[config.mk]
export PLATFORM = asap7
export DESIGN_NAME = sseg_sched_flat
export DESIGN_NICKNAME = d
export VERILOG_FILES = /design/src/rtl/sseg_pkg.sv /design/src/rtl/sseg_sched_if.sv /design/src/rtl/sseg_scan_timer.sv /design/src/rtl/sseg_sched.sv /design/src/flat_wrapper.sv
export SDC_FILE = /design/constraint.sdc
export NUM_CORES = 1
export LEC_CHECK = 0
export ABC_AREA = 0
export BUFFER_PORTS_ARGS = -buffer_cell BUFx4_ASAP7_75t_R
export CAP_MARGIN = 20
export CELL_PAD_IN_SITES_DETAIL_PLACEMENT = 1
export CELL_PAD_IN_SITES_GLOBAL_PLACEMENT = 1
export CORE_UTILIZATION = 40
export CORNER = BC
export DETAILED_ROUTE_END_ITERATION = 12
export GPL_TIMING_DRIVEN = 0
export MAX_ROUTING_LAYER = M5
export PLACE_DENSITY_LB_ADDON = 0.2
export SLEW_MARGIN = 5
export SYNTH_ARGS = -nofsm -noshare
export SYNTH_HDL_FRONTEND = slang
export SYNTH_SLANG_ARGS = --single-unit
[constraint.sdc]
# times in ps, capacitances in fF
create_clock -name clk -period 349 [get_ports clk]
set_clock_uncertainty 20 [all_clocks]
set_input_delay 52.35 -clock clk [delete_from_list [all_inputs] [get_ports clk]]
set_output_delay 52.35 -clock clk [all_outputs]
set_load 5 [all_outputs]
[src/rtl/sseg_pkg.sv]
// Shared types and sizes for the seven-segment display scheduler.
package sseg_pkg;
  localparam int NUM_DIGITS = 4;
  localparam int NIBBLE_W   = 4;
  localparam int IDX_W      = $clog2(NUM_DIGITS);

  typedef enum logic [1:0] {
    OWN_A = 2'd0,
    OWN_B = 2'd1,
    GUARD = 2'd2
  } sched_state_e;

  function automatic logic [NUM_DIGITS-1:0] anode_onehot_n(input logic [IDX_W-1:0] idx);
    return ~(NUM_DIGITS'(1) << idx);
  endfunction
endpackage

[src/rtl/sseg_sched_if.sv]
// Requester and display-side signals of the scheduler; slave = scheduler, master = its environment.
interface sseg_sched_if;
  import sseg_pkg::*;

  logic [NUM_DIGITS*NIBBLE_W-1:0] a_digits;
  logic                           b_req;
  logic [NUM_DIGITS*NIBBLE_W-1:0] b_digits;
  logic                           b_grant;
  logic                           b_done;
  logic                           owner;
  logic [NUM_DIGITS-1:0]          an_sel;
  logic [NIBBLE_W-1:0]            char_sel;

  modport master (
    output a_digits, b_req, b_digits,
    input  b_grant, b_done, owner, an_sel, char_sel
  );

  modport slave (
    input  a_digits, b_req, b_digits,
    output b_grant, b_done, owner, an_sel, char_sel
  );
endinterface

[src/rtl/sseg_scan_timer.sv]
// Digit-slot prescaler and digit index; flags the tick that starts a new frame.
module sseg_scan_timer
  import sseg_pkg::*;
#(
  parameter int SCAN_DIV = 100000
) (
  input  logic             clk,
  input  logic             rst,
  output logic             tick_o,
  output logic [IDX_W-1:0] idx_nxt_o,
  output logic             frame_o
);
  localparam int PW = (SCAN_DIV > 1) ? $clog2(SCAN_DIV) : 1;

  logic [PW-1:0]    presc_q, presc_d;
  logic [IDX_W-1:0] idx_q, idx_d;

  assign tick_o    = (presc_q == PW'(SCAN_DIV - 1));
  assign idx_nxt_o = idx_q + 1'b1;
  assign frame_o   = tick_o && (idx_q == IDX_W'(NUM_DIGITS - 1));

  always_comb begin
    presc_d = tick_o ? '0 : presc_q + 1'b1;
    idx_d   = tick_o ? idx_nxt_o : idx_q;
  end

  // Index resets to the last digit so the first tick opens a frame at digit 0.
  always_ff @(posedge clk) begin
    if (rst) begin
      presc_q <= '0;
      idx_q   <= IDX_W'(NUM_DIGITS - 1);
    end else begin
      presc_q <= presc_d;
      idx_q   <= idx_d;
    end
  end
endmodule

[src/rtl/sseg_sched.sv]
// Display ownership scheduler: A owns by default, B borrows whole frames with a hold limit and a guard.
//   state | meaning
//   OWN_A | A's value shown; a B request is honoured at the next frame boundary
//   OWN_B | B's value shown; hold counter counts remaining frames
//   GUARD | A's value shown; B requests ignored until the guard counter expires
module sseg_sched
  import sseg_pkg::*;
#(
  parameter int SCAN_DIV     = 100000,
  parameter int HOLD_FRAMES  = 250,
  parameter int GUARD_FRAMES = 125
) (
  input logic         clk,
  input logic         rst,
  sseg_sched_if.slave bus
);
  localparam int CNT_MAX = (HOLD_FRAMES > GUARD_FRAMES) ? HOLD_FRAMES : GUARD_FRAMES;
  localparam int CNT_W   = (CNT_MAX > 1) ? $clog2(CNT_MAX) : 1;
  localparam int FRAME_W = NUM_DIGITS * NIBBLE_W;

  logic             tick;
  logic             frame;
  logic [IDX_W-1:0] idx_nxt;

  sseg_scan_timer #(.SCAN_DIV(SCAN_DIV)) u_timer (
    .clk       (clk),
    .rst       (rst),
    .tick_o    (tick),
    .idx_nxt_o (idx_nxt),
    .frame_o   (frame)
  );

  sched_state_e          state_q, state_d;
  logic [CNT_W-1:0]      cnt_q, cnt_d;
  logic [FRAME_W-1:0]    fbuf_q, fbuf_d;
  logic [NUM_DIGITS-1:0] an_q, an_d;
  logic [NIBBLE_W-1:0]   char_q, char_d;
  logic                  done_q, done_d;

  always_comb begin
    state_d = state_q;
    cnt_d   = cnt_q;
    fbuf_d  = fbuf_q;
    an_d    = an_q;
    char_d  = char_q;
    done_d  = 1'b0;

    if (frame) begin
      unique case (state_q)
        OWN_A: begin
          if (bus.b_req) begin
            state_d = OWN_B;
            cnt_d   = CNT_W'(HOLD_FRAMES - 1);
          end
        end
        OWN_B: begin
          // A request drop and hold expiry at the same boundary take one exit path.
          if (!bus.b_req || cnt_q == '0) begin
            state_d = GUARD;
            cnt_d   = CNT_W'(GUARD_FRAMES - 1);
            done_d  = 1'b1;
          end else begin
            cnt_d = cnt_q - 1'b1;
          end
        end
        GUARD: begin
          if (cnt_q == '0) state_d = OWN_A;
          else             cnt_d   = cnt_q - 1'b1;
        end
        default: state_d = OWN_A;
      endcase
      fbuf_d = (state_d == OWN_B) ? bus.b_digits : bus.a_digits;
    end

    // fbuf_d already holds the new frame at a boundary, so digit 0 is never torn.
    if (tick) begin
      an_d   = anode_onehot_n(idx_nxt);
      char_d = fbuf_d[idx_nxt*NIBBLE_W +: NIBBLE_W];
    end
  end

  always_ff @(posedge clk) begin
    if (rst) begin
      state_q <= OWN_A;
      cnt_q   <= '0;
      fbuf_q  <= '0;
      an_q    <= '1;
      char_q  <= '0;
      done_q  <= 1'b0;
    end else begin
      state_q <= state_d;
      cnt_q   <= cnt_d;
      fbuf_q  <= fbuf_d;
      an_q    <= an_d;
      char_q  <= char_d;
      done_q  <= done_d;
    end
  end

  assign bus.b_grant  = (state_q == OWN_B);
  assign bus.owner    = (state_q == OWN_B);
  assign bus.b_done   = done_q;
  assign bus.an_sel   = an_q;
  assign bus.char_sel = char_q;
endmodule

[src/flat_wrapper.sv]
// flat-port wrapper written by rule: the top's interface ports become plain ports
module sseg_sched_flat import sseg_pkg::*;
#(
  parameter int SCAN_DIV     = 100000,
  parameter int HOLD_FRAMES  = 250,
  parameter int GUARD_FRAMES = 125
)
  (clk, rst, bus_a_digits, bus_b_req, bus_b_digits, bus_b_grant, bus_b_done, bus_owner, bus_an_sel, bus_char_sel);
  sseg_sched_if bus_i ();
  input logic clk;
  input logic rst;
  input wire logic [$bits(bus_i.a_digits)-1:0] bus_a_digits;
  input wire logic [$bits(bus_i.b_req)-1:0] bus_b_req;
  input wire logic [$bits(bus_i.b_digits)-1:0] bus_b_digits;
  output wire logic [$bits(bus_i.b_grant)-1:0] bus_b_grant;
  output wire logic [$bits(bus_i.b_done)-1:0] bus_b_done;
  output wire logic [$bits(bus_i.owner)-1:0] bus_owner;
  output wire logic [$bits(bus_i.an_sel)-1:0] bus_an_sel;
  output wire logic [$bits(bus_i.char_sel)-1:0] bus_char_sel;
  assign bus_i.a_digits = bus_a_digits;
  assign bus_i.b_req = bus_b_req;
  assign bus_i.b_digits = bus_b_digits;
  assign bus_b_grant = bus_i.b_grant;
  assign bus_b_done = bus_i.b_done;
  assign bus_owner = bus_i.owner;
  assign bus_an_sel = bus_i.an_sel;
  assign bus_char_sel = bus_i.char_sel;
  sseg_sched #(.SCAN_DIV(SCAN_DIV), .HOLD_FRAMES(HOLD_FRAMES), .GUARD_FRAMES(GUARD_FRAMES)) u_core (.clk(clk), .rst(rst), .bus(bus_i));
endmodule
==> results.toml, run 1 <==
[status]
status = "finished clean"

[sta]
period_minus_slack_ps = 287
hold_viol_final = 0
period_share_pct = 82.3
finalMaxSlewViolations = 0
fmax_mhz = 3480
slew_headroom_pct = 85.0
setup_viol = 0
finalSetupTns_ps = 0
worst_slew_pin_slew_ps = 48.1
hold_slack_ps = 7.77
rsz0062_at_grt = "no"

[routing]
totalWireLength_um = 740
drcViolationCount = 0
route.m3.wl_um = 328
dr_wl_m4_um = 50
routed-via-count = 2696
drtIter0Drc = 46
drtPass1Iterations = 4
wl_per_cell_um = 1.72
m2_length_um = 336
antenna_left = 0
via_per_inst = 6.27
dr.max_layer_used = "M5"

[power_and_ir_drop]
ir_worst_vdd_v = 0.00220
fin_total_pwr_w = 0.000361
p_leak_nw = 31.2
power_density_nw_per_um2 = 7960

[layout]
fin_area_um2 = 45.4
antenna_cells = 0
nNetsFinal = 394
syn_to_final_growth_pct = 19.0
drive_gt1_share_pct = 41.9

[die]
core_area_um2 = 91.9
start_util_pct = 41.5
die_w_um = 11.8
die_y_um = 11.8
io_pins = 46
die-area_um2 = 138
rows = 35

[setup_path]
r2r-start = "u_core.u_timer.presc_q[0]"
endpoint_kind = "flop"
cp_max_fo = 10
ff2ff_path_depth = 8
critPathCapture = "u_core.bus.char_sel[1]"
crit_type = "flop to flop"
r2r-end = "u_core.bus.char_sel[1]"
worstPathRequired_ps = 363
crit_arrival_ps = 301
startpoint_type = "flop"
cp-startpoint = "u_core.u_timer.presc_q[0]"
regToRegSetupSlack_ps = 62

[clock_network]
holdBufCountCts = 0
numCtsBuffers = 5
worstSkewPairLatency_ps = 42
root_buffer = "BUFx2"
path_clk_slew_ps = 32
cts_resized = 0
cts.htree.levels = 2
clockBufferDepth = 2
cts.sinks = 50
cts_tree = "done"
cts_setup_buffers = 0

[placed_design]
port_buffers = 44
place_area_um2 = 44.7
gp_congestion = 0.573
hpwl_um = 578

[logic_synthesis]
yosys_warnings = 1
synth_commonest_cells = "50 x DFFHQNx1, 32 x NAND2x1, 30 x AO21x1"
synth_ff_type = "DFFHQNx1"
synth_top_area_share_pct = 38.2
syn_nets = 343
synthCells = 308
syn_area_um2 = 38.1
synth.avg_cell_area_um2 = 0.124
yosysTopAreaCell = "DFFHQNx1"
ys_types = 25
yosysMostFrequentCell = "DFFHQNx1"
ys_seq_area_share_pct = 38.2
synth-seq-cells = 50
ys_async_sr_fraction_pct = 0
synth.area.top_cells = "DFFHQNx1 38%, NAND2x1 7.3%, AO21x1 6.9%, AND2x2 6.4%, AND3x1 6.0%"

[global_route]
grt_util_all_layers_pct = 8.90
grt_max_degree = 15
first_global_vias = 2681
grt_pass1_wl_um = 1230
grt_overflow_total = 0

[run]
maxCapViolCount = 0

[min_path]
hold_path_class = "input pin to flop"
-- worst min-delay path by stage --
stage	from	end	slack (ps)	cells after the start
6_report	rst	u_core.cnt_q[0]	8	2
5_1_grt	rst	u_core.cnt_q[1]	7	2
4_1_cts	rst	u_core.cnt_q[0]	7	2
3_5_place_dp	u_core.cnt_q[7]	u_core.cnt_q[7]	25	2
3_3_place_gp	u_core.cnt_q[7]	u_core.cnt_q[7]	24	2
2_1_floorplan	u_core.cnt_q[7]	u_core.cnt_q[7]	23	2
-- metrics by stage --
step                utilization [%]  cells  worst slack (ps)
finish                         49.4    430              61.8
global route                   49.4    430              51.8
CTS                            49.4    430              61.1
detailed placement             48.6    422              62.6
global placement               48.6    422              62.4
floorplan                         -    308              78.1
-- power breakdown --
part / switching [W] / internal (W)
Combinational: 0.0000129 / 0.0000226
Clock: 0.0000681 / 0.0000402
Sequential: 0.00000146 / 0.000216
-- per-layer routing --
layer  track usage (%)  vias to the layer above
M1                   -                     1141
M6                   -                        0
M3                12.7                      113
M2                16.5                     1411
M5                2.00                        0
M7                   -                        -
M4                2.16                       31
-- registers in the layout, indices dropped and copies added, names as in the netlist --
| signal | cells |
|---|---|
| u_core.u_timer.presc_q | 17 |
| u_core.cnt_q | 8 |
| u_core.fbuf_q | 12 |
| u_core.bus.char_sel | 4 |
| u_core.bus.b_done | 1 |
| u_core.state_q | 2 |
| u_core.u_timer.idx_q | 2 |
| u_core.bus.an_sel | 4 |
-- placed cells by master, fill, tap and decap left out, types with 3 or more instances in the layout --
cell type  instances
INVx1             29
AND5x1             4
AO21x1            30
OA211x2           19
BUFx3              4
NOR2x1             4
OA21x2             6
BUFx4f             3
AND2x2            28
XOR2x2             3
DFFHQNx1          50
OAI21x1            7
XNOR2x2            9
BUFx2             19
AND4x1             5
OR5x1              3
OR2x2             14
BUFx4             44
OR3x1             12
AND3x1            26
OR4x1              4
NAND2x1           32
-- worst max-delay path: stages, from the launching register on --
cell,delay (ps)
DFFHQNx1,53
OR5x1,32
BUFx3,19
OR4x1,27
OR5x1,40
BUFx3,24
BUFx2,28
NAND2x1,13
AND3x1,18
-- logic make-up after synthesis --
kind of cell	synth area share, %
simple gates	31.6
flops	38.2
compound gates	17.8
xor+xnor	5.05
buf+inv	7.30
-- layout make-up --
type,count,area [um2]
Fill cell,654,46.5
Multi-Input combinational cell,210,20.8
Sequential cell,50,14.6
Timing Repair Buffer,44,4.49
Tap cell,70,2.04
Buffer,19,1.52
Inverter,29,1.27
Clock buffer,8,0.714
No activity file was read; power rests on OpenSTA's default activity.
==> run 2: changes to the inputs <==
--- a/config.mk
+++ b/config.mk
@@ -5,7 +5,7 @@
 export SDC_FILE = /design/constraint.sdc
 export NUM_CORES = 1
 export LEC_CHECK = 0
-export ABC_AREA = 0
+export ABC_AREA = 1
 export BUFFER_PORTS_ARGS = -buffer_cell BUFx4_ASAP7_75t_R
 export CAP_MARGIN = 20
 export CELL_PAD_IN_SITES_DETAIL_PLACEMENT = 1
==> constraint.sdc (replaced) <==
# times in ps, capacitances in fF
create_clock -name clk -period 280 [get_ports clk]
set_clock_uncertainty 20 [all_clocks]
set_input_delay 42 -clock clk [delete_from_list [all_inputs] [get_ports clk]]
set_output_delay 42 -clock clk [all_outputs]
set_load 5 [all_outputs]
==> run 2 against run 1 <==
Critical path depth grew 2. Non-clock buffer count shrank 4. Sequential power grew 34%. Setup slack lost 20 ps. Largest power group unchanged. Clock-buffer cell count is the same. Routed wire length grew 14%. Core utilization shrank 1.3 points. Largest cell class unchanged.
==> results.toml, run 2 <==
[status]
status = "finished clean"

[sta]
period_share_pct = 84.9
rsz0062_at_grt = "no"
hold_slack_ps = 5.07
layout_setup_ws_ps = 42.3
slew_headroom_pct = 82.9
finalMaxSlewViolations = 0
worst_slew_pin_slew_ps = 54.7
finalSetupTns_ps = 0
period_minus_slack_ps = 238
hold_viol_final = 0
setup_viol = 0
fmax_mhz = 4210

[setup_path]
crit_arrival_ps = 255
worstPathRequired_ps = 297
crit_type = "flop to flop"
startpoint_type = "flop"
cp_max_fo = 10
endpoint_kind = "flop"

[clock_network]
worstSkewPairLatency_ps = 45
cts.sinks = 54
clockBufferDepth = 2
holdBufCountCts = 0
cts.htree.levels = 2
cts_tree = "done"
path_clk_slew_ps = 22
root_buffer = "BUFx4"
cts_resized = 0
cts_setup_buffers = 0
numCtsBuffers = 5

[placed_design]
hpwl_um = 692
port_buffers = 45
gp_congestion = 0.566
place_area_um2 = 53.6
pre_cts_slack_ps = 39.6

[die]
die-area_um2 = 164
rows = 39
die_w_um = 12.8
io_pins = 46
start_util_pct = 41.3
core_area_um2 = 113
die_y_um = 12.8

[logic_synthesis]
synth_top_area_share_pct = 33.7
synth_ff_type = "DFFHQNx1"
syn_area_um2 = 46.7
ys_async_sr_fraction_pct = 0
ys_seq_area_share_pct = 33.7
yosys_warnings = 1
ys_types = 28
syn_nets = 435
synth.area.top_cells = "DFFHQNx1 34%, NAND2x1 12%, AOI21x1 9.5%, NOR2x1 6.7%, AO21x1 5.6%"
synth_commonest_cells = "62 x NAND2x1, 54 x DFFHQNx1, 54 x INVx1"
yosysMostFrequentCell = "NAND2x1"
synth-seq-cells = 54
synthCells = 400
yosysTopAreaCell = "DFFHQNx1"
synth.avg_cell_area_um2 = 0.117

[layout]
final_common_cell = "NAND2x1"
syn_to_final_growth_pct = 16.5
antenna_cells = 0
drive_gt1_share_pct = 28.0
largest_register_ffs = 17
multi_input_area_um2 = 27.1
largest_register = "u_core.u_timer.presc_q"
nNetsFinal = 487
seq_area_um2 = 15.7
fin_area_um2 = 54.5
final_cell_mix = "62 x NAND2x1, 54 x INVx1, 54 x DFFHQNx1, 50 x BUFx4, 38 x AOI21x1"
largest_registers = "u_core.u_timer.presc_q x17, u_core.fbuf_q x16, u_core.cnt_q x8"
fillers = 830

[routing]
totalWireLength_um = 844
drcViolationCount = 0
drtPass1Iterations = 4
routed-via-count = 3097
via_per_inst = 5.83
wl_per_cell_um = 1.59
antenna_left = 0
drtIter0Drc = 35

[min_path]
hold_path_class = "input pin to flop"

[power_and_ir_drop]
p_leak_nw = 35.4
ir_worst_vdd_v = 0.00438
fin_total_pwr_w = 0.000504
power_density_nw_per_um2 = 9250

[global_route]
first_global_vias = 3311
grt_util_all_layers_pct = 8.89
grt_pass1_wl_um = 1470
grt_max_degree = 16
grt_overflow_total = 0

[run]
maxCapViolCount = 0
## run 2: cell types whose count changed after synthesis, sizes merged, moves of 6 or more
cell	delta
XNOR2	-8
OA211	-18
AOI21	+37
OR2	-6
NOR2	+35
NAND2	+35
NAND3	+6
INV	+31
## run 2: final timing paths
kind	cells past startpoint	slack (ps)	startpoint	to
min reg2reg	1	16	u_core.bus.an_sel[2]	u_core.bus.an_sel[2]
max	10	42	u_core.cnt_q[1]	u_core.bus.char_sel[1]
min	4	5	bus_b_req	u_core.bus.b_done
max reg2reg	10	42	u_core.cnt_q[1]	u_core.bus.char_sel[1]
## run 2: stage by stage
stage                     cells  util, %
after floorplan             400        -
after global placement      523     47.4
after detailed placement    523     47.4
after CTS                   531     48.1
after global routing        531     48.1
final                       531     48.1
## run 2: worst max-delay path: stages, from the launching register on
cell      delay [ps]
DFFHQNx1          50
NAND2x2           20
NOR2x2            18
NAND2x2           16
OAI21x1           22
BUFx6f            25
NOR2x1            10
NOR2x1            11
OAI21x1           13
AOI21x1           10
AOI21x1           10
## run 2: layout make-up
| cell class | instances | area share [%] |
|---|---|---|
| multi-input cells | 272 | 49.9 |
| repair buffers | 45 | 8.43 |
| plain buffers | 14 | 2.06 |
| clock buffers | 8 | 1.58 |
| inverters | 60 | 4.98 |
| flip-flops and latches | 54 | 28.9 |
| well taps | 78 | 4.18 |
## run 2: cells by family (layout without fill, tap and decap cells)
group,count (synthesis),after routing,synth area share [%]
buffers and inverters,74,127,8.21
and+or+nand+nor,176,176,35.1
xor gates and xnor gates,7,7,2.40
DFF,54,54,33.7
AOI/OAI and AO/OA,89,89,20.6
## run 2: report_power, final
group          leakage [nW]  switching, W  internal, W
sequential             8.65    0.00000124     0.000290
clock                 0.641     0.0000932    0.0000690
combinational          26.1     0.0000231    0.0000279
## run 2: layer usage
metal | share of wire (%) | GRT usage [%] | up-vias | wire length, um
M3 | 52 | 14.5 | 81 | 437
M6 | 0 | - | 0 | 0
M2 | 41 | 14.5 | 1618 | 350
M4 | 3.2 | 1.75 | 35 | 27
M1 | - | - | 1363 | -
M7 | 0 | - | - | 0
M5 | 3.4 | 2.26 | 0 | 29
==> run 3: changes to the inputs <==
==> constraint.sdc (replaced) <==
# times in ps, capacitances in fF
create_clock -name clk -period 190 [get_ports clk]
set_clock_uncertainty 20 [all_clocks]
set_input_delay 28.5 -clock clk [delete_from_list [all_inputs] [get_ports clk]]
set_output_delay 28.5 -clock clk [all_outputs]
set_load 5 [all_outputs]
==> run 3 against run 2 <==
The flow now finishes with violations (setup timing). Clock power grew 57%. Sequential cell count is the same. Sequential power rose by 47%. First-iteration DRC count is 29% higher. Core utilization up 8.7 points. Final cell count increased by 15%. Sequential share of layout area shrank 4.3 points. Via count grew 15%. Design area grew 18%. Largest cell class unchanged. Largest power group unchanged.
==> results.toml, run 3 (same netlist as run 2, synthesis figures left out) <==
[power_and_ir_drop]
p_sw_share_pct = 24.1
p_sw_w = 0.000189
pwr-share-comb_pct = 12.8
power_density_nw_per_um2 = 12200
p_leak_nw = 48.4
ir_worst_vdd_v = 0.00519
p_seq_share_pct = 54.6
fin_total_pwr_w = 0.000783
p_clk_share_pct = 32.6
power.internal_w = 0.000594

[die]
rows = 39
start_util_pct = 41.3
io_pins = 46
die_y_um = 12.8
die_w_um = 12.8
core_area_um2 = 113
die-area_um2 = 164

[global_route]
grt_overflow_total = 0
grt_util_all_layers_pct = 10.5
grt_max_degree = 17
first_global_vias = 3718
grt_pass1_wl_um = 1710

[setup_path]
crit_arrival_ps = 233
critPathCapture = "u_core.bus.char_sel[0]"
worstPathRequired_ps = 207
ff2ff_path_depth = 10
r2r-start = "u_core.cnt_q[0]"
slowest_delay_ps = 50
cp-startpoint = "u_core.cnt_q[0]"
r2r-end = "u_core.bus.char_sel[0]"
cp_max_fo = 5
crit_chain = "NAND2x2 > NOR2x2 > NAND2x2 > OAI21x1 > BUFx6f > NOR2x1 > NOR2x1 > OAI21x1 > AOI21x1 > AOI21x1"
crit_type = "flop to flop"
startpoint_type = "flop"
regToRegSetupSlack_ps = -26
endpoint_kind = "flop"
cpMaxStageDelayCell = "DFFHQNx2"

[routing]
m2_length_um = 398
route.m3.wl_um = 574
via_per_inst = 5.88
dr_wl_m4_um = 51
drtPass1Iterations = 2
drcViolationCount = 0
routed-via-count = 3575
drtIter0Drc = 45
antenna_left = 0
wl_per_cell_um = 1.73
totalWireLength_um = 1050

[sta]
period_minus_slack_ps = 216
worst_slew_pin_slew_ps = 48.9
finalMaxSlewViolations = 0
period_share_pct = 114
setup_viol = 44
fmax_mhz = 4630
slew_headroom_pct = 84.7
layout_setup_ws_ps = -26.0
hold_viol_final = 0
rsz0062_at_grt = "yes"

[clock_network]
cts_tree = "done"
root_buffer = "BUFx4"
clockBufferDepth = 2
cts.htree.levels = 2
path_clk_slew_ps = 23
cts.sinks = 54
worstSkewPairLatency_ps = 45
numCtsBuffers = 5

[layout]
largest_register = "u_core.u_timer.presc_q"
seq_area_um2 = 15.8
nNetsFinal = 564
antenna_cells = 0
fin_area_um2 = 64.3
syn_to_final_growth_pct = 37.6
largest_register_ffs = 17
drive_gt1_share_pct = 45.1
stdcell_count = 608
multi_input_area_um2 = 29.1
fillers = 868
largest_registers = "u_core.u_timer.presc_q x17, u_core.fbuf_q x16, u_core.cnt_q x8"
final_cell_mix = "54 x BUFx3, 50 x DFFHQNx1, 49 x INVx1, 48 x NAND2x1, 48 x BUFx4"
final_common_cell = "BUFx3"

[run]
maxCapViolCount = 0

[placed_design]
pre_cts_slack_ps = -49.6
gp_congestion = 0.567
hpwl_um = 702
port_buffers = 45
place_area_um2 = 53.9
place_inst = 523

[min_path]
hold_path_class = "input pin to flop"

[status]
status = "finished, violations left"
violations = "setup timing"
[run 3: cell types whose count changed in the layout (fill, tap and decap cells not counted), sizes merged]
cell | before | now
BUF | 67 | 142
INV | 60 | 61
NOR2 | 39 | 40
[run 3: worst min-delay path by stage]
stage	startpoint	endpoint	slack, ps	depth (start not counted)
global route	rst	u_core.bus.an_sel[3]	2	4
CTS	bus_b_req	u_core.bus.b_done	2	5
floorplan	u_core.bus.an_sel[1]	u_core.bus.an_sel[1]	14	1
detailed placement	u_core.bus.an_sel[1]	u_core.bus.an_sel[1]	16	1
finish	bus_b_req	u_core.bus.b_done	3	5
global placement	u_core.bus.an_sel[1]	u_core.bus.an_sel[1]	16	1
[run 3: cell type report]
| cell class | count | area share [%] |
|---|---|---|
| multi-input cells | 273 | 45.3 |
| plain buffers | 14 | 2.47 |
| clock inverters | 1 | 0.159 |
| well taps | 78 | 3.54 |
| inverters | 60 | 4.54 |
| clock buffers | 7 | 1.27 |
| flip-flops and latches | 54 | 24.6 |
| repair buffers | 121 | 18.1 |
[run 3: metal layers]
metal	up-vias	GRT usage (%)	share of wire, %
M3	121	18.3	55
M6	0	-	0
M7	-	-	0
M5	0	2.18	2.7
M4	36	1.99	4.8
M1	1518	-	-
M2	1900	16.1	38
[run 3: power groups by stage]
stage	sequential, W	combinational, W	clock (W)
6_report	0.000428	0.000100	0.000255
5_1_grt	0.000428	0.000105	0.000270
4_1_cts	0.000428	0.0000950	0.000258
3_5_place_dp	0.000446	0.0000759	0
3_3_place_gp	0.000446	0.0000753	0
2_1_floorplan	0.000446	0.0000448	0
[run 3: stage by stage]
| step | hold WS [ps] | setup TNS (ps) | utilization [%] |
|---|---|---|---|
| after global placement | 16.0 | -1633 | 47.6 |
| after CTS | 2.16 | -659 | 55.3 |
| after detailed placement | 15.6 | -1793 | 47.6 |
| after floorplan | 14.3 | -882 | - |
| final | 3.48 | -705 | 56.8 |
| after global routing | 1.96 | -1020 | 56.8 |
[run 3: worst max-delay path, delay by kind of cell, from the launching register on]
family                 cells  cell delay [ps]
buffers and inverters      1               22
and+or+nand+nor            5               61
AOI/OAI and AO/OA          4               49
DFF                        1               50
[run 3: what timing repair did]
action	4_1_cts	5_1_grt
resized for setup	61	12
hold buffers	14	0
setup buffers	44	13
endpoints found under the hold margin	14	0
gates cloned	6	1
endpoints found under the setup margin	54	53
pin swaps	37	21
